--- config.mk ---
export PLATFORM = ihp-sg13g2
export DESIGN_NAME = mips_program_loader
export DESIGN_NICKNAME = d
export VERILOG_FILES = /design/src/rtl/mips_program_loader.sv
export SDC_FILE = /design/constraint.sdc
export NUM_CORES = 1
export LEC_CHECK = 0
export BUFFER_PORTS_ARGS = -buffer_cell sg13g2_buf_2
export CAP_MARGIN = 20
export CORE_MARGIN = 17
export CORE_UTILIZATION = 50
export CTS_CLUSTER_DIAMETER = 40
export DETAILED_ROUTE_END_ITERATION = 16
export GPL_ROUTABILITY_DRIVEN = 0
export PLACE_DENSITY_LB_ADDON = 0.05
export SLEW_MARGIN = 10
export SYNTH_ARGS = -nofsm -noshare
export SYNTH_HDL_FRONTEND = slang
export SYNTH_SLANG_ARGS = --single-unit
--- constraint.sdc ---
create_clock -name clk1 -period 1.75 [get_ports clk1]
set_input_delay 0.35 -clock clk1 [delete_from_list [all_inputs] [get_ports clk1]]
set_output_delay 0.35 -clock clk1 [all_outputs]
set_load 0.02 [all_outputs]
--- src/rtl/mips_program_loader.sv ---
// ============================================================================
// Module   : mips_program_loader
// Purpose  : Packs a valid/ready byte stream into 32-bit instructions, writes
//            them zero-extended into instruction memory, releases CPU on HLT.
// Revision : 1.0
// ============================================================================
`default_nettype none

module mips_program_loader #(
   parameter int          ADDR_W    = 10,
   parameter int          MEM_DEPTH = 1024,
   parameter logic [5:0]  HLT_OPC   = 6'b111111
) (
   input  logic              clk1,
   input  logic              rst,
   input  logic              load_start,
   input  logic [7:0]        rx_data,
   input  logic              rx_valid,
   output logic              rx_ready,
   output logic              mem_we,
   output logic [ADDR_W-1:0] mem_addr,
   output logic [63:0]       mem_wdata,
   output logic              cpu_hold,
   output logic              cpu_start,
   output logic              done,
   output logic              err_overflow,
   output logic [ADDR_W:0]   instr_count
);

   typedef enum logic [2:0] {
      S_IDLE  = 3'd0,
      S_RECV  = 3'd1,
      S_WRITE = 3'd2,
      S_DONE  = 3'd3,
      S_ERR   = 3'd4
   } state_t;

   localparam logic [ADDR_W:0] c_DEPTH = (ADDR_W+1)'(MEM_DEPTH);
   localparam logic [ADDR_W:0] c_ONE   = (ADDR_W+1)'(1);

   state_t            r_state;
   state_t            w_next;
   logic [1:0]        r_byte_cnt;
   logic [31:0]       r_shreg;
   logic [ADDR_W:0]   r_count;
   logic              r_start_pend;

   logic              w_accept;
   logic              w_restart;
   logic              w_is_hlt;
   logic [ADDR_W:0]   w_count_inc;

   assign w_accept    = rx_valid && (r_state == S_RECV);
   assign w_restart   = load_start &&
                        ((r_state == S_IDLE) || (r_state == S_DONE) || (r_state == S_ERR));
   assign w_is_hlt    = (r_shreg[31:26] == HLT_OPC);
   assign w_count_inc = r_count + c_ONE;

   assign mem_addr    = r_count[ADDR_W-1:0];
   assign mem_wdata   = {32'h0, r_shreg};
   assign instr_count = r_count;

   always_ff @(posedge clk1 or posedge rst) begin
      if (rst) begin
         r_state <= S_IDLE;
      end else begin
         r_state <= w_next;
      end
   end

   always_comb begin
      w_next       = r_state;
      rx_ready     = 1'b0;
      mem_we       = 1'b0;
      cpu_hold     = 1'b1;
      cpu_start    = 1'b0;
      done         = 1'b0;
      err_overflow = 1'b0;
      case (r_state)
         S_IDLE: begin
            if (w_restart) w_next = S_RECV;
         end
         S_RECV: begin
            rx_ready = 1'b1;
            if (w_accept && (r_byte_cnt == 2'd3)) w_next = S_WRITE;
         end
         S_WRITE: begin
            mem_we = 1'b1;
            // HLT wins even when it lands in the last slot
            if (w_is_hlt)                     w_next = S_DONE;
            else if (w_count_inc == c_DEPTH)  w_next = S_ERR;
            else                              w_next = S_RECV;
         end
         S_DONE: begin
            cpu_hold  = 1'b0;
            cpu_start = r_start_pend;
            done      = !r_start_pend;
            if (w_restart) w_next = S_RECV;
         end
         S_ERR: begin
            err_overflow = 1'b1;
            if (w_restart) w_next = S_RECV;
         end
         default: w_next = S_IDLE;
      endcase
   end

   always_ff @(posedge clk1 or posedge rst) begin
      if (rst) begin
         r_byte_cnt   <= 2'd0;
         r_shreg      <= 32'h0;
         r_count      <= '0;
         r_start_pend <= 1'b0;
      end else begin
         // Marks the first cycle in DONE, which carries the start pulse
         r_start_pend <= (r_state == S_WRITE) && w_is_hlt;
         if (w_restart) begin
            r_byte_cnt <= 2'd0;
            r_shreg    <= 32'h0;
            r_count    <= '0;
         end else begin
            if (w_accept) begin
               r_shreg    <= {r_shreg[23:0], rx_data};
               r_byte_cnt <= r_byte_cnt + 2'd1;
            end
            if (r_state == S_WRITE) begin
               r_count <= w_count_inc;
            end
         end
      end
   end

endmodule

`default_nettype wire
* Word level (Yosys, flattened, before mapping)
Index checks and enable logic that the tools add are counted.
Operators by class: add/subtract/negate cells 2, eq/ne operators 9, muxes and demuxes 17, reduce and logical (&&, ||, !) cells 12
Operators with widths (number):
- 32-bit 2-to-1 mux | 2
- 11-bit 2-to-1 mux | 2
- 3-bit 2-to-1 mux | 4
- 11-bit by 1-bit adder with 11-bit output (second input constant) | 1
- 11-bit equality test (second input constant) | 1
- 3-bit one-hot mux with 3 select lines | 1
- 3-bit by 2-bit equality test with 1-bit output (second input constant) | 2
- 6-bit equality test (second input constant) | 1
- 1-bit 2-to-1 mux | 6
- 1-bit logical AND | 4
- 2-bit 2-to-1 mux | 2
- 2-bit by 1-bit != test with 1-bit output (second input constant) | 2
- 2-bit nonzero test | 2
- 3-bit by 1-bit equality test with 1-bit output (second input constant) | 1
- 3-bit equality test (second input constant) | 1
- 3-bit zero test | 1
- 3-bit OR reduction | 1
- 2-bit by 1-bit adder with 2-bit output (second input constant) | 1
- 2-bit equality test (second input constant) | 1
- 1-bit logical OR | 2
- 2-bit AND reduction | 1
- 1-bit zero test | 1
Word-level totals: register bits 49, word-level logic and storage cells 45

* Longest topological paths before layout
Gate-level depths: netlist of run 1.
depth after elaboration 6, gate-level depth with buffers 7, gate-level depth less buffers 4

* Least setup slack after synthesis of run 1
Ideal clock, no wire load.
path type reg-to-output, start point register r_state[0], end point output done, arrival time 723 ps, required time 1400 ps, slack 677 ps, cell stages (with the launch flop) 4, path buffers 0, path through dfrbpq_1 nor2b_2 nand2_1 nor2_1
Between the ends: cells in the longest elaborated chain, start to end 2
RTL lines:
- start, declared | RTL line 41 | state_t r_state;
- start signal, assigned | RTL line 67 | r_state <= w_next;
- 3-bit by 2-bit equality test with 1-bit output | RTL line 79 | case (r_state)
- 1-bit 2-to-1 mux | RTL line 79
- end, declared | RTL line 25 | output logic done,
No other way between the ends.

* Worst setup path after layout of run 1
start point register r_state[1], end point output mem_we
Between the ends: cells in the longest elaborated chain, start to end 2
RTL lines:
- 3-bit by 2-bit equality test with 1-bit output | RTL line 79
- 1-bit 2-to-1 mux | RTL line 79
- end, declared | RTL line 20 | output logic mem_we,
No other way between the ends.

==> flow_summary.ini, run 1 <==
[global_routing]
grt_max_degree = 9
grt_pass1_vias = 2211
grt_overflow = 0
grt_use_total = 0.07567
grt_pass1_wl_mm = 13.81
antenna_found_initial = 0

[hold_path]
whs_path_depth = 3
whs_endpoint = r_shreg[3]$_DFFE_PP0P_
min-delay-start = rx_data[3]
worst_hold_path_type = in -> reg

[timing]
tightestPinTransition_ns = 0.3082
rsz0062_at_grt = no
layout_min_cycle_time_ns = 1.410
finalSetupTns_ns = 0
fin_crit_sh = 0.8059
setup_viol = 0
drv_fanout = 0
finalWorstSetupSlack_ns = 0.3397
slew_viol_final = 0
fin_skew_ns = 0.004901
max_freq_mhz = 709.1
hold_viol = 0
maxSlewHeadroom = 0.8771

[clock_network]
cts_buffer_depth = 2
htreeDepth = 3
cts_tree = built
cts_buffers = 9
cts_setup_buffers = 0
cts_resized = 0
clk_latency_ns = 0.23
holdBufCountCts = 0
cts.clk_slew.worst_paths_ns = 0.05
ctsRootBufferMaster = buf_4
cts_sinks = 49

[placed_design]
pre_cts_slack_ns = 0.4679
placed_area_um2 = 5020
post-dp-hpwl_mm = 6.843
placed_cells = 356
io_buffers = 70

[yosys]
syn-instance-count = 287
netlist_area_um2 = 4413
ys.flop_type = dfrbpq_1
synth_warnings = 1
ys_seq_elements = 49
seq_area_frac_synth = 0.5440
syn_area_per_cell_um2 = 15.37
ys_types = 26

[power]
irDropWorstVdd_mv = 6.640
power_density_nw_per_um2 = 677.7
report.power.total_w = 0.003517
leakage_nw = 228.9

[final_layout]
area_growth_pct = 17.60
num-fill-cells = 468
final_area_um2 = 5189
drive_above_1_share = 0.2204
num_antenna_cells = 0
instances_no_fill = 372
final_nets = 379

[status]
status = finished, final reports clean

[worst_setup_path]
crit_type = reg -> out
start_kind = register
crit_fanout = 7
crit_chain = buf_1 -> nand2b_1 -> nor2_1 -> buf_2
cp_data_required_time_ns = 1.40
r2r_slack_ns = 0.46
max_stage_delay_ns = 0.20
cp_data_arrival_time_ns = 1.06
timing.rr.start = r_state[0]$_DFFE_PP0P_
rr_worst_depth = 6
critPathCaptureType = primary output
critPathSlowestCell = dfrbpq_1
r2r-end = r_shreg[10]$_DFFE_PP0P_

[routing]
ant_nets = 0
drt-total-wl_mm = 8.625
drc = 0
viasPerCell = 5.398
wl_per_cell_um = 23.19
drt_pass1_iterations = 4
drtIter0Drc = 75
num_vias = 2008

[floorplanning]
tap_cells = 0
fp.dieH_um = 127.9
initial_utilization = 0.5197
dieArea_um2 = 16370
chipWidth_um = 127.9
core_um2 = 8491
row_count = 24
io_pins = 103

[job]
cap_violations = 0
worst max-delay path by stage:
stage,end,from
final,mem_we,r_state[1]$_DFFE_PP0P_
after floorplan,instr_count[0]$_DFFE_PP0P_,rst
after CTS,mem_we,r_state[1]$_DFFE_PP0P_
after global routing,mem_we,r_state[1]$_DFFE_PP0P_
after global placement,r_shreg[3]$_DFFE_PP0P_,r_state[0]$_DFFE_PP0P_
after detailed placement,r_shreg[10]$_DFFE_PP0P_,r_state[0]$_DFFE_PP0P_
logic make-up after synthesis:
| kind of cell | after synthesis | synth area share |
|---|---|---|
| flip-flops | 49 | 0.5440 |
| buffers and inverters | 65 | 0.1090 |
| multiplexers | 1 | 0.004112 |
| XOR/XNOR | 9 | 0.02961 |
| other | 1 | 0.001645 |
| AO/OA/AOI/OAI | 45 | 0.09581 |
| AND/OR/NAND/NOR | 117 | 0.2159 |
layout by cell type (no fill, tap or decap):
master	count
or2_1	1
and3_1	2
nor3_1	5
nand2_1	70
o21ai_1	4
a21o_1	1
nand3b_1	1
dfrbpq_1	49
nor4_2	1
buf_2	71
or3_1	3
mux2_1	1
nand4_1	3
a221oi_1	2
xnor2_1	9
inv_1	14
tielo	32
buf_4	9
a21oi_1	38
nand3_1	3
nor2_1	17
nor2b_1	2
and2_1	4
buf_1	25
nand2b_1	1
nor4_1	3
nor2b_2	1
stage by stage:
stage,hold WS (ns),utilization
after floorplan,0.2909,-
after global placement,0.2879,0.5912
after detailed placement,0.2932,0.5912
after CTS,0.2728,0.6111
after global routing,0.2621,0.6111
final,0.2877,0.6111
state kept, by name, indices dropped and copies added (netlist names):
register,count
instr_count,11
r_start_pend,1
r_shreg,32
r_state,3
r_byte_cnt,2
per-layer routing:
layer   track usage  routed length, um
Metal5            0                  0
Metal4            0                108
Metal3       0.1314               4281
Metal2       0.1760               4235
area by class of cell:
type | count | area [um^2] | share of cell area
clock buffer | 9 | 130.6 | 0.02517
multi-input combinational | 172 | 1524 | 0.2937
timing repair buffer | 96 | 825.6 | 0.1591
tie | 32 | 232.2 | 0.04476
clock inverter | 7 | 38.10 | 0.007343
inverter | 7 | 38.10 | 0.007343
sequential | 49 | 2400 | 0.4626
critical path: cells and delay by family, from the launching register on:
family / cells / cell delay [ns]
flops: 1 / 0.20
simple gates: 2 / 0.35
buf+inv: 2 / 0.29
cells in the mapped netlist, types with 2 or more instances:
| cell | count | area [um^2] |
|---|---|---|
| nor3_1 | 5 | 45.36 |
| nor2b_1 | 2 | 18.14 |
| buf_2 | 12 | 108.9 |
| a21oi_1 | 38 | 344.7 |
| buf_1 | 46 | 333.8 |
| or3_1 | 3 | 38.10 |
| a221oi_1 | 2 | 29.03 |
| and3_1 | 2 | 25.40 |
| nand3_1 | 3 | 27.22 |
| nor4_1 | 3 | 32.66 |
| nand2_1 | 70 | 508.0 |
| xnor2_1 | 9 | 130.6 |
| nand4_1 | 3 | 32.66 |
| and2_1 | 4 | 36.29 |
| inv_1 | 7 | 38.10 |
| dfrbpq_1 | 49 | 2400 |
| o21ai_1 | 4 | 36.29 |
| nor2_1 | 17 | 123.4 |
where the power goes:
group	internal [W]	switching, W
Sequential	0.00195	0.000149
Clock	0.000202	0.000248
Combinational	0.000356	0.000616
Total	0.00250	0.00101
Power figures use the tool's default switching activity.
==> run 2, diff against run 1 <==
- ABC_AREA: not set -> 1
- CORE_UTILIZATION: 50 -> 45
- clock period: 1.75 -> 1.2 ns (I/O delays scaled with it)
==> run 2 against run 1 <==
Effect of this change:
- register-to-register slack lost 0.31 ns
- worst setup slack got worse by 0.24 ns
- largest cell class unchanged
- sequential share of layout area rose by 0.41 points
- largest power group unchanged
- highest routed layer unchanged
==> flow_summary.ini, run 2 <==
[global_routing]
grt_pass1_wl_mm = 12.42
grt_overflow = 0
grt_pass1_vias = 1927
grt_max_degree = 9
grt_use_total = 0.06603
antenna_found_initial = 0

[timing]
drv_fanout = 0
rsz0062_at_grt = no
layout_min_cycle_time_ns = 1.097
finalWorstSetupSlack_ns = 0.1032
max_freq_mhz = 911.8
tightestPinTransition_ns = 0.2227
slew_viol_final = 0
hold-worst-slack_ns = 0.1629
fin_skew_ns = 0.004206
hold_viol = 0
maxSlewHeadroom = 0.9112
setup_viol = 0
finalSetupTns_ns = 0
fin_crit_sh = 0.9140

[floorplanning]
chipWidth_um = 130.7
row_count = 25
initial_utilization = 0.4640
dieArea_um2 = 17090
io_pins = 103
core_um2 = 9072
fp.dieH_um = 130.7
tap_cells = 0

[clock_network]
htreeDepth = 3
cts_buffers = 9
cts.clk_slew.worst_paths_ns = 0.05
clk_latency_ns = 0.23
cts_tree = built
ctsRootBufferMaster = buf_4
cts_buffer_depth = 2
cts_sinks = 49
holdBufCountCts = 0

[final_layout]
instances_no_fill = 372
num_antenna_cells = 0
final_nets = 379
mostFrequentLayoutCells = buf_2, dfrbpq_1, inv_1, nand2_1, o21ai_1
largest-register = r_shreg
multiInputGateArea_um2 = 1198
final_common_cell = buf_2
seq_area_um2 = 2406
area_growth_pct = 22.46
drive_above_1_share = 0.2742
largest_reg_flops = 32
num-fill-cells = 535

[placed_design]
pre_cts_slack_ns = 0.1287
placed_cells = 354
post-dp-hpwl_mm = 6.507
io_buffers = 70

[job]
cap_violations = 0

[routing]
num_vias = 1812
drt-total-wl_mm = 8.079
wl_per_cell_um = 21.72
viasPerCell = 4.871
ant_nets = 0
drtIter0Drc = 111
drc = 0
drt_pass1_iterations = 4

[status]
status = finished, final reports clean

[yosys]
syn-instance-count = 277
netlist_top_cells_area = dfrbpq_1, buf_1, o21ai_1, nand2_1, inv_1
yosysMostFrequentCell = dfrbpq_1
netlist_area_um2 = 4209
yosys.area.top_type = dfrbpq_1
netlist_top_cells_count = dfrbpq_1, buf_1, nand2_1
syn_area_per_cell_um2 = 15.20
ys_types = 20
ys_seq_elements = 49
synth_warnings = 1
seq_area_frac_synth = 0.5703
netlist.area_leader.share = 0.5703
ys.flop_type = dfrbpq_1

[hold_path]
worst_hold_path_type = in -> reg

[worst_setup_path]
crit_chain = inv_2 -> nand3_1 -> buf_1 -> nor2b_1 -> buf_2
cp_data_arrival_time_ns = 0.86
cp_data_required_time_ns = 0.96
crit_fanout = 3
start_kind = register
crit_type = reg -> out
critPathCaptureType = primary output
critPathSlowestCell = dfrbpq_2
max_stage_delay_ns = 0.21

[power]
leakage_nw = 265.1
power_density_nw_per_um2 = 1131
irDropWorstVdd_mv = 12.33
[run 2: cell count changes after synthesis, moves of 4 or more]
cell,previous run,this run
nand2_1,70,40
o21ai_1,4,36
nor3_1,5,12
xnor2_1,9,0
inv_1,7,34
nor2b_1,2,6
buf_2,12,1
a21oi_1,38,18
[run 2: power breakdown]
group          switching [W]  internal [W]
Combinational        0.00115      0.000758
Sequential          0.000248       0.00301
Clock               0.000366      0.000294
Total                0.00176       0.00407
[run 2: logic make-up after synthesis]
kind of cell    Yosys count  synth area share
simple gates             87            0.1681
buf+inv                  86            0.1435
compound gates           54            0.1164
flops                    49            0.5703
other cells               1          0.001724
[run 2: cell type report]
type                            instances  share of cell area
Sequential cell                        49              0.4667
Tie cell                               32             0.04505
Clock buffer                            9             0.02534
Timing Repair Buffer                   97              0.1827
Multi-Input combinational cell        141              0.2323
Inverter                               37             0.04048
Clock inverter                          7            0.007392
[run 2: path summary, 6_finish.rpt]
kind,from,to,slack [ns],cells past startpoint
worst max-delay path,r_state[2]$_DFFE_PP0P_,cpu_start,0.10,5
worst min-delay path,rx_data[0],r_shreg[0]$_DFFE_PP0P_,0.16,3
worst max register to register,r_state[2]$_DFFE_PP0P_,r_shreg[31]$_DFFE_PP0P_,0.15,8
worst min register to register,r_shreg[25]$_DFFE_PP0P_,r_shreg[25]$_DFFE_PP0P_,0.30,2
max in group asynchronous,rst,r_shreg[12]$_DFFE_PP0P_,0.62,3
min in group asynchronous,rst,r_shreg[2]$_DFFE_PP0P_,0.29,2
[run 2: worst max-delay path, delay by kind of cell, from the launching register on]
family                 cells  cell delay, ns
buffers and inverters      3            0.26
DFF                        1            0.21
and+or+nand+nor            2            0.16
[run 2: through the flow]
| step | total power [W] | utilization | area, um^2 |
|---|---|---|---|
| floorplan | 0.004438 | - | 4436 |
| global placement | 0.005168 | 0.5456 | 4950 |
| detailed placement | 0.005189 | 0.5456 | 4950 |
| CTS | 0.005846 | 0.5642 | 5118 |
| global route | 0.006168 | 0.5682 | 5155 |
| finish | 0.005831 | 0.5682 | 5155 |
[run 2: repair_timing]
item	in CTS	in global routing
gates resized for setup	0	3
setup buffers	0	2
setup endpoints to repair	0	8
[run 2: layer usage]
metal	track usage	share of wire	routed length, um
Metal2	0.1686	0.55	4411
Metal3	0.1027	0.44	3587
Metal4	0.001378	0.0099	80
Metal5	0	0	0
==> run 3, diff against run 2 <==
- PLACE_DENSITY: not set -> 0.78
- PLACE_DENSITY_LB_ADDON: 0.05 -> not set
==> run 3 against run 2 <==
Effect of this change:
- core utilization shrank 0.50 points
- critical path depth is the same
- cell count grew 0.27%
==> flow_summary.ini, run 3 (same netlist as run 2, synthesis figures left out) <==
[final_layout]
num_antenna_cells = 0
largest_reg_flops = 32
final_common_cell = buf_2
largest-register = r_shreg
multiInputGateArea_um2 = 1201
drive_above_1_share = 0.2788
final_nets = 380
seq_area_um2 = 2406
area_growth_pct = 21.38
mostFrequentLayoutCells = buf_2, dfrbpq_1, inv_1, nand2_1, o21ai_1
num-fill-cells = 514

[placed_design]
post-dp-hpwl_mm = 6.784
io_buffers = 70

[power]
switching_share = 0.3068
internal-power_w = 0.004028
power_frac_clock = 0.111
p_switching_w = 0.001783
power_frac_seq = 0.562
pwr-share-comb = 0.327
report.power.total_w = 0.005811
power_density_nw_per_um2 = 1137
irDropWorstVdd_mv = 10.59
leakage_nw = 270.7

[global_routing]
metal3_usage = 0.1109
grt_use_total = 0.06768
grt_pass1_wl_mm = 12.97
grt_pass1_vias = 1956
grt_max_degree = 9
gr-usage-metal2 = 0.1667
metal4_usage = 0
top_usage_layer = Metal2
grt_overflow = 0
antenna_found_initial = 0

[worst_setup_path]
critPathCaptureType = primary output
max_stage_delay_ns = 0.21
cpMostUsedCell = buf_2
critPathSlowestCell = dfrbpq_2
cp_data_required_time_ns = 0.96
cp_data_arrival_time_ns = 0.89
crit_fanout = 3
crit_chain = inv_2 -> nand3_1 -> buf_2 -> nor2_1 -> buf_2
start_kind = register
crit_type = reg -> out

[timing]
finalSetupTns_ns = 0
rsz0062_at_grt = no
fin_skew_ns = 0.004769
layout_min_cycle_time_ns = 1.129
hold_viol = 0
hold-worst-slack_ns = 0.1671
setup_viol = 0
slew_viol_final = 0
fin_crit_sh = 0.9410
drv_fanout = 0
max_freq_mhz = 885.6
tightestPinTransition_ns = 0.2234
maxSlewHeadroom = 0.9109

[clock_network]
cts.clk_slew.worst_paths_ns = 0.05
cts_buffers = 9
ctsRootBufferMaster = buf_4
cts_tree = built
holdBufCountCts = 0
htreeDepth = 3
clk_latency_ns = 0.23
cts_buffer_depth = 2
cts_sinks = 49

[floorplanning]
tap_cells = 0
fp.dieH_um = 130.7
initial_utilization = 0.4640
core_um2 = 9072
io_pins = 103
row_count = 25
dieArea_um2 = 17090
chipWidth_um = 130.7

[hold_path]
worst_hold_path_type = in -> reg

[routing]
drc = 0
drt-total-wl_mm = 8.346
drt_pass1_iterations = 4
viasPerCell = 4.954
ant_nets = 0
wl_per_cell_um = 22.38
num_vias = 1848
drtIter0Drc = 91

[job]
cap_violations = 0

[status]
status = finished, final reports clean
-- run 3: changes by cell type in the layout (fill, tap and decap cells not counted) --
cell     change
buf_2        +5
buf_8        -4
nor2b_1      -1
nor2b_2      +1
-- run 3: power by group through the flow --
| stage | Combinational, W | Clock, W | Sequential (W) |
|---|---|---|---|
| floorplan | 0.000915 | 0 | 0.00352 |
| global placement | 0.00181 | 0 | 0.00328 |
| detailed placement | 0.00186 | 0 | 0.00330 |
| CTS | 0.00187 | 0.000662 | 0.00327 |
| global route | 0.00210 | 0.000723 | 0.00332 |
| finish | 0.00190 | 0.000647 | 0.00326 |
-- run 3: path summary, 6_finish.rpt --
| check | slack, ns | startpoint | cells past startpoint | end |
|---|---|---|---|---|
| max | 0.07 | r_state[2]$_DFFE_PP0P_ | 5 | done |
| min | 0.17 | rx_data[5] | 3 | r_shreg[5]$_DFFE_PP0P_ |
| max reg2reg | 0.09 | r_state[2]$_DFFE_PP0P_ | 9 | r_shreg[13]$_DFFE_PP0P_ |
| min reg2reg | 0.30 | r_shreg[20]$_DFFE_PP0P_ | 2 | r_shreg[28]$_DFFE_PP0P_ |
| max in group asynchronous | 0.56 | rst | 4 | r_shreg[6]$_DFFE_PP0P_ |
| min in group asynchronous | 0.22 | rst | 2 | r_shreg[30]$_DFFE_PP0P_ |
-- run 3: critical path, delay by kind of cell (launching register included) --
| family | cells | cell delay [ns] |
|---|---|---|
| flops | 1 | 0.21 |
| simple gates | 2 | 0.18 |
| buf+inv | 3 | 0.28 |
-- run 3: area by class of cell --
| class | instances | share of cell area |
|---|---|---|
| sequential | 49 | 0.4709 |
| inverter | 37 | 0.04084 |
| timing repair buffer | 98 | 0.1747 |
| clock inverter | 7 | 0.007457 |
| multi-input combinational | 141 | 0.2351 |
| clock buffer | 9 | 0.02557 |
| tie | 32 | 0.04545 |
-- run 3: through the flow --
step / area (um^2) / std cells / worst slack, ns / utilization
finish: 5109 / 373 / 0.07084 / 0.5632
global placement: 4884 / 351 / 0.1042 / 0.5384
detailed placement: 4884 / 351 / 0.04567 / 0.5384
CTS: 5053 / 367 / 0.01115 / 0.5570
global route: 5109 / 373 / 0.004497 / 0.5632
floorplan: 4436 / 308 / 0.1069 / -
-- run 3: what timing repair did --
| item | CTS | global route |
|---|---|---|
| setup buffers | 0 | 6 |
| gates resized for setup | 0 | 6 |
| setup endpoints to repair | 0 | 43 |
| hold endpoints to repair | 0 | 0 |
-- run 3: metal layers --
layer	vias up	routed length, um
Metal1	1030	-
Metal2	801	4455
Metal3	14	3815
Metal4	3	45
Metal5	-	30
